File: src/rtl/truth_table_scanner.sv
// Truth-table scanner: walks every minterm of an N_VARS-input registered
// function, captures the function's output LAT+1 edges after each minterm is
// driven, and compares the assembled table against EXPECTED.
module truth_table_scanner #(
    parameter int unsigned                N_VARS   = 4,
    parameter int unsigned                LAT      = 1,
    parameter logic [(2**N_VARS)-1:0]     EXPECTED = 16'h6EEE
) (
    input  logic                     clk,
    input  logic                     clr_n,
    input  logic                     start,
    input  logic                     f_in,
    output logic [N_VARS-1:0]        vars,
    output logic                     busy,
    output logic                     done,
    output logic [(2**N_VARS)-1:0]   table_out,
    output logic                     match,
    output logic [N_VARS:0]          err_count,
    output logic [N_VARS-1:0]        first_fail
);

    localparam int unsigned          M       = 2**N_VARS;
    localparam logic [N_VARS-1:0]    LAST_MT = '1;

    typedef enum logic [1:0] {
        IDLE,
        SCAN,
        DRAIN,
        DONE
    } state_t;

    state_t state, state_nxt;

    // Capture pipeline: stage 0 holds the minterm driven at the current edge;
    // stage LAT names the minterm whose response is on f_in right now.
    logic              pipe_v   [0:LAT];
    logic [N_VARS-1:0] pipe_idx [0:LAT];

    logic              accept;
    logic              push;
    logic [N_VARS-1:0] push_idx;
    logic              last_cap;
    logic [M-1:0]      cap_table;
    logic [M-1:0]      diff;
    logic [N_VARS:0]   cnt;
    logic [N_VARS-1:0] ff_idx;
    logic              found;

    assign accept   = (state == IDLE) && start;
    assign push     = accept || ((state == SCAN) && (vars != LAST_MT));
    assign push_idx = accept ? '0 : vars + 1'b1;
    assign last_cap = pipe_v[LAT] && (pipe_idx[LAT] == LAST_MT);

    assign busy = (state == SCAN) || (state == DRAIN);
    assign done = (state == DONE);

    // State register
    always_ff @(posedge clk or negedge clr_n) begin
        if (!clr_n) begin
            state <= IDLE;
        end else begin
            state <= state_nxt;
        end
    end

    // Next-state logic
    always_comb begin
        state_nxt = state;
        case (state)
            IDLE:    if (start)              state_nxt = SCAN;
            SCAN:    if (vars == LAST_MT)    state_nxt = DRAIN;
            DRAIN:   if (last_cap)           state_nxt = DONE;
            DONE:                            state_nxt = IDLE;
            default:                         state_nxt = IDLE;
        endcase
    end

    // Table as it will look after this edge's capture, and its comparison
    // against EXPECTED, so results land on the same edge as the final capture
    always_comb begin
        cap_table = table_out;
        if (pipe_v[LAT]) begin
            cap_table[pipe_idx[LAT]] = f_in;
        end
        diff   = cap_table ^ EXPECTED;
        cnt    = '0;
        ff_idx = '0;
        found  = 1'b0;
        for (int unsigned i = 0; i < M; i++) begin
            cnt = cnt + {{N_VARS{1'b0}}, diff[i]};
            if (diff[i] && !found) begin
                found  = 1'b1;
                ff_idx = N_VARS'(i);
            end
        end
    end

    // Minterm driver, capture pipeline, table and result registers
    always_ff @(posedge clk or negedge clr_n) begin
        if (!clr_n) begin
            vars       <= '0;
            table_out  <= '0;
            match      <= 1'b0;
            err_count  <= '0;
            first_fail <= '0;
            for (int unsigned i = 0; i <= LAT; i++) begin
                pipe_v[i]   <= 1'b0;
                pipe_idx[i] <= '0;
            end
        end else begin
            pipe_v[0]   <= push;
            pipe_idx[0] <= push_idx;
            for (int unsigned i = 1; i <= LAT; i++) begin
                pipe_v[i]   <= pipe_v[i-1];
                pipe_idx[i] <= pipe_idx[i-1];
            end

            if (accept) begin
                vars       <= '0;
                table_out  <= '0;
                match      <= 1'b0;
                err_count  <= '0;
                first_fail <= '0;
            end else begin
                if ((state == SCAN) && (vars != LAST_MT)) begin
                    vars <= vars + 1'b1;
                end
                if (pipe_v[LAT]) begin
                    table_out <= cap_table;
                end
                if (last_cap) begin
                    match      <= (diff == '0);
                    err_count  <= cnt;
                    first_fail <= ff_idx;
                end
            end
        end
    end

endmodule

File: config.mk
export PLATFORM = asap7
export DESIGN_NAME = truth_table_scanner
export DESIGN_NICKNAME = d
export VERILOG_FILES = /design/src/rtl/truth_table_scanner.sv
export SDC_FILE = /design/constraint.sdc
export NUM_CORES = 1
export LEC_CHECK = 0
export BUFFER_PORTS_ARGS = -buffer_cell BUFx2_ASAP7_75t_R
export CAP_MARGIN = 20
export CELL_PAD_IN_SITES_DETAIL_PLACEMENT = 1
export CELL_PAD_IN_SITES_GLOBAL_PLACEMENT = 1
export CORE_ASPECT_RATIO = 0.7
export CORE_MARGIN = 1
export CORE_UTILIZATION = 43
export CORNER = TC
export DETAILED_ROUTE_END_ITERATION = 6
export PLACE_DENSITY = 0.77
export SYNTH_ARGS = -nofsm -noshare
export SYNTH_HDL_FRONTEND = slang
export SYNTH_SLANG_ARGS = --single-unit
File: constraint.sdc
# times in ps, capacitances in fF
create_clock -name clk -period 660 [get_ports clk]
set_input_delay 66 -clock clk [delete_from_list [all_inputs] [get_ports clk]]
set_output_delay 66 -clock clk [all_outputs]
set_load 2 [all_outputs]
### Word-level counts from Yosys, hierarchy flattened

Cells that the tools add are included.

* muxes and demuxes: 49
* eq/ne operators: 9
* add/sub/neg operators: 16
* bitwise logic cells: 1
* $lt $le $gt $ge: 2
* reductions and logical operators: 42

Operators by type and width (number)
* $mux W4: 19
* $add A5 B1 Y5: 11
* $mux W16: 3
* $logic_and A1 B1 Y1: 19
* $mux W1: 19
* $bwmux W16: 1
* $logic_not A16 Y1: 1
* $logic_not A1 Y1: 15
* $not A11 Y11: 1
* $mux W5: 2
* $eq A4 B4 Y1 const B: 2
* $pmux W2 S4: 1
* $mux W2: 3
* $ne A2 B2 Y1 const B: 3
* $reduce_bool A2 Y1: 3
* $add A4 B1 Y5: 1
* $lt A4 B5 Y1 const B: 1
* $add A3 B1 Y4: 1
* $add A4 B1 Y4 const B: 1
* $demux W1 S4: 1
* $eq A2 B2 Y1 const B: 2
* $ge A4 B1 Y1 const B: 1
* $ne A4 B4 Y1 const B: 1
* $add A2 B1 Y3: 1
* other kinds (5): 6

* output and inout bits: 32
* bits of input ports: 4
* word-level logic and storage cells: 129
* register bits after elaboration: 42

### Longest topological paths before layout

Gate-level depths: netlist (run 1).

* depth in word-level cells: 54
* depth in mapped cells: 18
* gate-level depth less buffers: 16

### Least setup slack after synthesis (run 1)

Ideal clock, no wire load.

* path type: reg-to-reg
* start: reg pipe_v[0] (netlist name)
* end: reg err_count[2]
* buffers on the path: 1
* setup slack: -21.7 ps
* cell stages (with the launch flop): 17
* arrival time: 673.2 ps
* setup time: 8.5 ps
* clock period less this slack: 681.7 ps
* required time: 651.5 ps
* cell sequence: DFFASRHQNx1 > BUFx6f > OR3x1 > OR4x1 > AND2x2 > FAx1 > INVx1 > FAx1 > FAx1 > INVx1 > FAx1 > NAND2x1 > FAx1 > INVx1 > FAx1 > OR3x1 > OA211x2

* word-level cells in the longest chain between the ends: 19
* elaborated cells between the ends (all ways): 21
* classes of those cells: 15 x add/sub; 3 x mux; 1 x bitwise; 2 x reduce/logical

RTL lines
* start: declaration: RTL line 36 `logic pipe_v [0:LAT];`
* start signal: indexed assignment: RTL line 114 `pipe_v[i] <= pipe_v[i-1];`
* $mux W16: RTL line 82 `if (pipe_v[LAT]) begin`
* $not A11 Y11 (no source line)
* $add A1 B1 Y2: RTL line 90 `cnt = cnt + {{N_VARS{1'b0}}, diff[i]};`
* $add A2 B1 Y3: RTL line 90
* $add A3 B1 Y4: RTL line 90
* $add A4 B1 Y5: RTL line 90
* $add A5 B1 Y5 (11 in series): RTL line 90
* $mux W5: RTL line 131 `if (last_cap) begin`
* $mux W5: RTL line 118 `if (accept) begin`
* end signal: assignment: RTL line 133 `err_count <= cnt;`
* end: declaration: RTL line 18 `output logic [N_VARS:0] err_count,`

Parallel ways exist; a longest one is shown, timed or not. The select of a mux whose other input is x is not followed.
A chain may end at the register's enable or synchronous reset.

### Worst setup path after layout (run 1)

Same ends and word-level chain as after synthesis.

==> reports/metrics.yaml, run 1 <==
status: "finished with violations"
violations: "negative setup slack"
vdd_drop_max_mv: 3.97
seq_area_frac_synth_pct: 38.9
wl_per_cell_um: 2.15
end_kind: "flop"
skew_ps: 3.99
via_count: 3300
hold_buffers: 0
synthCells: 306
setup_viol: 3
viasPerCell: 6.86
fp.dieH_um: 10.2
nets: 437
hp-class: "input port to async pin"
finalCritPeriodShare_pct: 106
clk_pin_slew_ps: 25
grt_setup_unrepaired: "true"
ios: 36
nFillCells: 697
h-tree-depth: 2
drv_cap: 0
port_buffers: 35
syn_area_um2: 40.9
multiInputGateArea_um2: 20.4
criticalPathCategory: "flop to flop"
cp-endpoint: "err_count[2]"
num_antenna_cells: 0
yosysWarnings: 1
critPathArrivalTime_ps: 752
synth_cell_type_count: 38
cts.sinks: 42
slew_viol_final: 0
mostFrequentLayoutCells: "INVx1 (59), BUFx3 (44), DFFASRHQNx1 (42), TIEHIx1 (42), BUFx2 (35)"
route.detailed.drc: 0
gr-total-overflow: 0
num_rows: 29
firstDrtPassIters: 3
setup_slack_ps: -39.9
seq_area_um2: 15.9
r2r_slack_ps: -40
drive_gt1_share_pct: 35.5
grt_pass1_wl_mm: 1.61
max_slew_margin_pct: 40.7
syn_area_per_cell_um2: 0.134
grt_usage_pct: 9.44
die_x_um: 13.7
dpl-instance-area_um2: 49.3
area_growth_pct: 24.9
power.density_mw_per_mm2: 11300
finalHoldViolations: 0
crit_path_start_kind: "flop"
grt_pass1_vias: 3198
critical_path.max_fanout: 6
drtAntennaViolNets: 0
final_common_cell: "INVx1"
start_util_pct: 45.0
dieArea_um2: 139
ff2ff_path_depth: 16
worstPathRequired_ps: 712
post-route-min-period_ps: 700
clock_path_buffers: 2
core_area_um2: 90.9
cts_root_buf: "BUFx4"
cts_tree: "done"
async_flop_share_pct: 100
cts_made_buffers: 5
grt_max_degree: 43
wl_mm: 1.03
place.gp.congestion: 0.568
worst_pin_slew_ps: 190
clk_latency_ps: 58
ys.flop_type: "DFFASRHQNx1"
r2r_start: "pipe_v[0]"
drt_first_iter_violations: 75
design_area_um2: 51.1
max_freq_mhz: 1430
p_leak_nw: 41.3
place_hpwl_um: 788
crit_start: "pipe_v[0]"
synth-seq-cells: 42
power.total_mw: 0.577
r2r_end: "err_count[2]"
==> state kept, by name (all words and copies together) (netlist names) <==
name / flops
first_fail: 4
err_count: 5
state: 2
vars: 4
match: 1
table_out: 16
pipe_idx: 8
pipe_v: 2
==> critical path, stage by stage, from the launching register on <==
cell,delay [ps]
DFFASRHQNx1,82
BUFx6f,31
NOR2x2,11
AND5x1,42
AO21x1,23
INVx2,13
FAx1,64
FAx1,85
FAx1,71
INVx1,22
FAx1,65
NAND2x1,27
FAx1,21
INVx1,23
FAx1,44
OR3x1,33
OA211x2,35
==> cell usage after synthesis (2+ instances only) <==
cell,number,area [um2]
NOR2x1,15,1.31
OR4x1,8,0.816
OA31x2,3,0.656
AND4x1,3,0.306
OA21x2,7,0.714
AND3x1,12,1.05
FAx1,11,2.25
BUFx6f,5,0.729
AO32x1,14,1.63
OA211x2,4,0.467
INVx1,60,2.62
XNOR2x2,6,0.962
AOI211x1,2,0.350
OR2x2,5,0.437
DFFASRHQNx1,42,15.9
XOR2x2,2,0.321
NAND2x1,13,1.14
OAI21x1,4,0.467
OR3x1,15,1.31
BUFx2,7,0.510
AO21x1,16,1.40
OR5x1,4,0.467
AND2x2,21,1.84
INVx2,2,0.117
BUFx3,6,0.525
AND5x1,7,0.816
==> how the worst min path moves through the flow <==
| stage | endpoint | slack (ps) | start | cells past startpoint |
|---|---|---|---|---|
| final | vars[2] | 37 | clr_n | 1 |
| after global routing | vars[2] | 44 | clr_n | 1 |
| after CTS | state[1] | 43 | clr_n | 1 |
| after detailed placement | pipe_idx[3] | 48 | pipe_idx[7] | 1 |
| after global placement | pipe_idx[2] | 47 | pipe_idx[6] | 1 |
| after floorplan | err_count[0] | 45 | clr_n | 0 |
==> cell families after synthesis <==
| family | after synthesis | share of synthesized area [%] |
|---|---|---|
| and+or+nand+nor | 107 | 24.8 |
| buffers and inverters | 81 | 11.2 |
| AOI/OAI and AO/OA | 56 | 16.3 |
| DFF | 42 | 38.9 |
| adders and majority gates | 11 | 5.49 |
| xor gates and xnor gates | 8 | 3.14 |
| other | 1 | 0.107 |
==> report_power, final <==
part           internal, mW  leakage, nW  switching [mW]
Combinational         0.204         33.7           0.217
Clock                0.0259         1.24          0.0267
Sequential           0.0862         6.37          0.0175
Total                 0.316         41.3           0.261
==> timing repair <==
action                                  4_1_cts  5_1_grt
resized for setup                             1        0
cloned                                        0        0
pin swaps                                     2        6
hold endpoints to repair                      0        0
setup buffers                                 5        4
endpoints found under the setup margin        2        4
==> routing by layer <==
metal	track usage, %	wire (um)	vias up
M5	1.65	16	0
M3	18.7	500	194
M7	0	0	-
M1	-	-	1187
M2	22.8	410	1895
M4	2.84	106	24
M6	0	0	0
==> layout make-up <==
type / count / share of cell area [%]
Sequential cell: 42 / 31.2
Tie cell: 42 / 3.60
Multi-Input combinational cell: 182 / 39.9
Clock buffer: 7 / 1.74
Inverter: 63 / 5.57
Timing Repair Buffer: 86 / 14.5
Clock inverter: 1 / 0.171
Tap cell: 58 / 3.31
==> stage by stage <==
stage | util, % | hold slack [ps] | setup TNS [ps] | instances | worst slack [ps]
final | 56.2 | 37.2 | -66.2 | 481 | -39.9
after global routing | 56.2 | 43.7 | -182 | 481 | -69.2
after CTS | 55.8 | 42.6 | -40.7 | 477 | -27.9
after detailed placement | 54.2 | 47.5 | -48.1 | 464 | -29.0
after global placement | 54.2 | 46.9 | -11.0 | 464 | -11.0
after floorplan | - | 44.8 | -22.6 | 347 | -18.8
No activity file was read; power rests on OpenSTA's default activity.
==> inputs of run 2 (changes only) <==
--- a/config.mk
+++ b/config.mk
@@ -5,6 +5,7 @@
 export SDC_FILE = /design/constraint.sdc
 export NUM_CORES = 1
 export LEC_CHECK = 0
+export ABC_AREA = 1
 export BUFFER_PORTS_ARGS = -buffer_cell BUFx2_ASAP7_75t_R
 export CAP_MARGIN = 20
 export CELL_PAD_IN_SITES_DETAIL_PLACEMENT = 1
@@ -14,7 +15,8 @@
 export CORE_UTILIZATION = 43
 export CORNER = TC
 export DETAILED_ROUTE_END_ITERATION = 6
-export PLACE_DENSITY = 0.77
+export PLACE_DENSITY = 0.76
+export RECOVER_POWER = 100
 export SYNTH_ARGS = -nofsm -noshare
 export SYNTH_HDL_FRONTEND = slang
 export SYNTH_SLANG_ARGS = --single-unit
==> reports/metrics.yaml, run 2 <==
status: "finished clean"
cts.sinks: 42
crit_path_start_kind: "flop"
num_antenna_cells: 0
hp-class: "input port to async pin"
num_rows: 31
drtAntennaViolNets: 0
dieArea_um2: 150
drive_gt1_share_pct: 35.1
design_area_um2: 56.7
cts_root_buf: "BUFx4"
p_leak_nw: 44.7
core_area_um2: 102
synthMostInstantiatedCell: "INVx1"
critPathTopFamily: "adder cells"
wl_um: 983
port_buffers: 35
largest_reg_flops: 16
synthCells: 323
syn_area_um2: 45.0
skew_ps: 4.36
grt_pass1_wl_mm: 1.57
p_clk_share_pct: 7.4
syn_area_per_cell_um2: 0.139
grt_setup_unrepaired: "true"
place.gp.congestion: 0.533
critical_path.max_fanout: 6
worst_pin_slew_ps: 198
setup_viol: 0
grt_max_degree: 43
place_hpwl_um: 758
reg.largest.list: "table_out x16, pipe_idx x8, err_count x5"
ff2ff_path_depth: 16
route.detailed.drc: 0
worstPathRequired_ps: 702
cts_made_buffers: 5
mostFrequentLayoutCells: "INVx1 (55), BUFx3 (44), DFFASRHQNx1 (42), TIEHIx1 (42), NOR2x1 (38)"
path_buf_inv: 4
start_util_pct: 44.2
async_flop_share_pct: 100
clock_path_buffers: 2
clk_pin_slew_ps: 26
crit_chain: "BUFx3, AND2x4, BUFx6f, NAND3x1, NAND2x1, FAx1, FAx1, FAx1, INVx1, FAx1, NAND2x1, FAx1, INVx1, FAx1, XOR2x2, AO22x2"
top_register: "table_out"
switchingPower_mw: 0.296
via_count: 3157
pre_cts_slack_ps: -22.2
power.total_mw: 0.594
finalHoldViolations: 0
p_int_mw: 0.299
r2r_start: "pipe_idx[2]"
clk_latency_ps: 58
netlist_top_cells_area: "DFFASRHQNx1 (35%), NOR2x1 (7.4%), NAND2x1 (6.2%)"
p_sw_share_pct: 49.8
max_freq_mhz: 1520
path_common_cell: "FAx1"
cts_tree: "done"
netlist.area_leader.share_pct: 35.4
synth-seq-cells: 42
drv_cap: 0
post-route-min-period_ps: 657
nFillCells: 747
synth_cell_type_count: 32
max_slew_margin_pct: 38.0
wl_per_cell_um: 1.90
slew_viol_final: 0
ios: 36
synth_common_cells: "INVx1 (58), DFFASRHQNx1 (42), NOR2x1 (38)"
area_growth_pct: 25.9
gr-total-overflow: 0
setup_slack_ps: 2.62
grt_usage_pct: 8.45
finalCritPeriodShare_pct: 99.6
slowest_delay_ps: 84
viasPerCell: 6.09
synth_top_area_cell: "DFFASRHQNx1"
fp.dieH_um: 10.6
vdd_drop_max_mv: 3.75
firstDrtPassIters: 4
power.density_mw_per_mm2: 10500
h-tree-depth: 2
seq_area_frac_synth_pct: 35.4
criticalPathCategory: "flop to flop"
p_comb_share_pct: 75.7
drt_first_iter_violations: 49
yosysWarnings: 1
dpl-instance-area_um2: 52.3
grt_pass1_vias: 3043
die_x_um: 14.2
final_common_cell: "INVx1"
ys.flop_type: "DFFASRHQNx1"
nets: 470
end_kind: "flop"
r2r_end: "err_count[3]"
critPathArrivalTime_ps: 699
pwr-share-seq_pct: 16.9
crit_slowest_cell: "FAx1"
r2r_slack_ps: 3
-- run 2: area by class of cell --
type | count | area (um2) | area share (%)
clock inverters | 2 | 0.160 | 0.283
multi-input cells | 207 | 24.9 | 43.9
inverters | 65 | 3.21 | 5.66
clock buffers | 6 | 0.583 | 1.03
flip-flops and latches | 42 | 15.9 | 28.1
well taps | 62 | 1.81 | 3.19
repair buffers | 92 | 8.28 | 14.6
tie cells | 42 | 1.84 | 3.24
-- run 2: logic make-up after synthesis --
logic type      Yosys count  synth area share [%]
simple gates            136                  34.5
buf+inv                  73                  9.85
compound gates           57                  14.1
flops                    42                  35.4
fa+ha+maj                11                  4.99
xor+xnor                  3                  1.07
other cells               1                0.0972
-- run 2: timing repair --
action / CTS / global route
endpoints found under the setup margin: 2 / 3
pin swaps: 19 / 13
gates resized for setup: 8 / 10
hold buffers: 0 / 0
setup buffers: 23 / 9
-- run 2: worst max-delay path by stage --
stage,startpoint,end,slack [ps],cells past startpoint
after global placement,pipe_idx[3],err_count[3],-3,15
after detailed placement,pipe_idx[0],err_count[3],-22,16
after floorplan,pipe_idx[0],err_count[3],9,19
final,pipe_idx[2],err_count[3],3,16
after CTS,pipe_idx[2],err_count[3],-15,16
after global routing,pipe_idx[3],err_count[3],-25,16
-- run 2: metal layers --
layer | share of wire [%] | wire length [um] | global-route usage (%) | vias up
M2 | 43 | 418 | 22.1 | 1807
M7 | 0 | 0 | 0 | -
M6 | 0 | 0 | 0 | 0
M3 | 46 | 452 | 15.3 | 137
M1 | - | - | - | 1189
M4 | 9.4 | 92 | 2.46 | 24
M5 | 2.0 | 20 | 1.55 | 0
-- run 2: power groups by stage --
stage	clock, mW	sequential, mW	combinational, mW
global route	0.0472	0.102	0.472
finish	0.0440	0.101	0.450
detailed placement	0	0.103	0.389
floorplan	0	0.102	0.335
CTS	0.0448	0.101	0.437
global placement	0	0.102	0.382
-- run 2: stage by stage --
stage          hold slack [ps]  std cells  util, %  TNS [ps]
2_1_floorplan             44.8        364        -         0
3_3_place_gp              47.1        478     51.4     -2.86
3_5_place_dp              47.2        478     51.4     -30.6
4_1_cts                   42.7        509     54.7     -17.6
5_1_grt                   43.6        518     55.7     -39.5
6_report                  41.3        518     55.7         0
==> inputs of run 3 (changes only) <==
--- a/config.mk
+++ b/config.mk
@@ -9,10 +9,10 @@
 export BUFFER_PORTS_ARGS = -buffer_cell BUFx2_ASAP7_75t_R
 export CAP_MARGIN = 20
 export CELL_PAD_IN_SITES_DETAIL_PLACEMENT = 1
-export CELL_PAD_IN_SITES_GLOBAL_PLACEMENT = 1
+export CELL_PAD_IN_SITES_GLOBAL_PLACEMENT = 2
 export CORE_ASPECT_RATIO = 0.7
 export CORE_MARGIN = 1
-export CORE_UTILIZATION = 43
+export CORE_UTILIZATION = 36
 export CORNER = TC
 export DETAILED_ROUTE_END_ITERATION = 6
 export PLACE_DENSITY = 0.76
==> reports/metrics.yaml, run 3 (synthesis gave the netlist of run 2 again) <==
mostFrequentLayoutCells: "INVx1 (57), DFFASRHQNx1 (42), TIEHIx1 (42)"
p_leak_nw: 42.0
tns_ps: -6.89
setup_slack_ps: -6.89
finalCritPeriodShare_pct: 101
hold_buffers: 0
finalHoldViolations: 0
cts_root_buf: "BUFx4"
violations: "negative setup slack"
reg.largest.list: "table_out x16, pipe_idx x8, err_count x5"
r2r_start: "pipe_idx[3]"
ff2ff_path_depth: 19
wl_per_cell_um: 1.89
route.detailed.drc: 0
path_common_cell: "FAx1"
clk_pin_slew_ps: 28
start_util_pct: 36.9
grt_usage_pct: 7.16
crit_start: "pipe_idx[3]"
ios: 36
grt_setup_unrepaired: "true"
drv_cap: 0
clk_latency_ps: 59
slew_viol_final: 0
critPathArrivalTime_ps: 710
cts_made_buffers: 5
criticalPathCategory: "flop to flop"
place_hpwl_um: 776
crit_slowest_cell: "DFFASRHQNx1"
power.density_mw_per_mm2: 10300
dieArea_um2: 174
crit_path_start_kind: "flop"
post-route-min-period_ps: 667
grt_pass1_vias: 2937
worst_pin_slew_ps: 192
viasPerCell: 5.96
largest_reg_flops: 16
drtAntennaViolNets: 0
h-tree-depth: 2
core_area_um2: 122
skew_ps: 3.88
grt_pass1_wl_mm: 1.54
num_rows: 34
critical_path.max_fanout: 3
cts_tree: "done"
wl_m3_um: 418
via_count: 3028
power.total_mw: 0.573
max_freq_mhz: 1500
status: "finished with violations"
hp-class: "input port to async pin"
crit_chain: "INVx3, BUFx3, NAND2x1, INVx1, BUFx3, AOI21x1, NOR2x2, FAx1, INVx1, FAx1, FAx1, INVx1, FAx1, NAND2x1, FAx1, INVx1, FAx1, XOR2x2, AO22x1"
max_slew_margin_pct: 39.9
port_buffers: 35
cts.sinks: 42
vdd_drop_max_mv: 2.90
area_growth_pct: 23.4
wl_um: 958
place.gp.congestion: 0.557
m2_length_um: 452
firstDrtPassIters: 3
die_x_um: 15.4
gr-total-overflow: 0
clock_path_buffers: 2
worstPathRequired_ps: 703
fp.dieH_um: 11.4
dr_wl_m4_um: 62
post-route-util_pct: 45.5
grt_max_degree: 43
top_register: "table_out"
end_kind: "flop"
slowest_delay_ps: 76
pre_cts_slack_ps: -20.4
drive_gt1_share_pct: 32.5
drt_first_iter_violations: 56
setup_viol: 1
nets: 454
final_common_cell: "INVx1"
num_antenna_cells: 0
[run 3: cell count changes in the layout (fill, tap and decap cells not counted), moves of 2 or more]
cell and change:
BUFx3 -8, INVx4 -2, BUFx6f -4, BUFx4f -2, INVx2 -2, BUFx2 -2
BUFx10 +2, INVx1 +2
[run 3: metal layers]
metal	vias to the layer above	share of wire [%]	GRT usage, %
M1	1158	-	-
M2	1730	47	18.8
M3	114	44	12.7
M4	26	6.5	1.95
M5	0	2.6	1.60
M6	0	0	0
M7	-	0	0
[run 3: critical path, delay by kind of cell, from the launching register on]
family,cells,cell delay [ps]
xor gates and xnor gates,1,40
AOI/OAI and AO/OA,2,37
DFF,1,76
buffers and inverters,7,143
and+or+nand+nor,3,61
adders and majority gates,6,291
[run 3: layout make-up]
type / count / area [um2]
Fill cell: 804 / 66.4
Multi-Input combinational cell: 207 / 25.0
Sequential cell: 42 / 15.9
Timing Repair Buffer: 76 / 6.43
Inverter: 65 / 3.16
Tap cell: 68 / 1.98
Tie cell: 42 / 1.84
Clock buffer: 7 / 0.919
Clock inverter: 1 / 0.321
[run 3: report_power, final]
group          internal (mW)  switching [mW]
combinational          0.170           0.246
clock                 0.0276          0.0288
sequential            0.0857          0.0148
total                  0.283           0.290
[run 3: metrics by stage]
stage	hold WS [ps]	std cells	instance area, um2
2_1_floorplan	44.8	364	46.8
3_3_place_gp	46.9	487	52.7
3_5_place_dp	47.3	487	52.7
4_1_cts	42.2	504	54.9
5_1_grt	44.0	508	55.5
6_report	39.2	508	55.5
[run 3: path summary, 6_finish.rpt]
kind	to	slack [ps]
setup / recovery	err_count[3]	-7
hold / removal	first_fail[1]	39
setup reg to reg	err_count[3]	-7
hold reg to reg	pipe_v[0]	44
max in group asynchronous	table_out[1]	581
min in group clk	state[0]	44
[run 3: what timing repair did]
item,CTS,global route
resized for setup,3,4
pin swaps,9,5
setup endpoints to repair,2,3
setup buffers,9,4
cloned,0,0
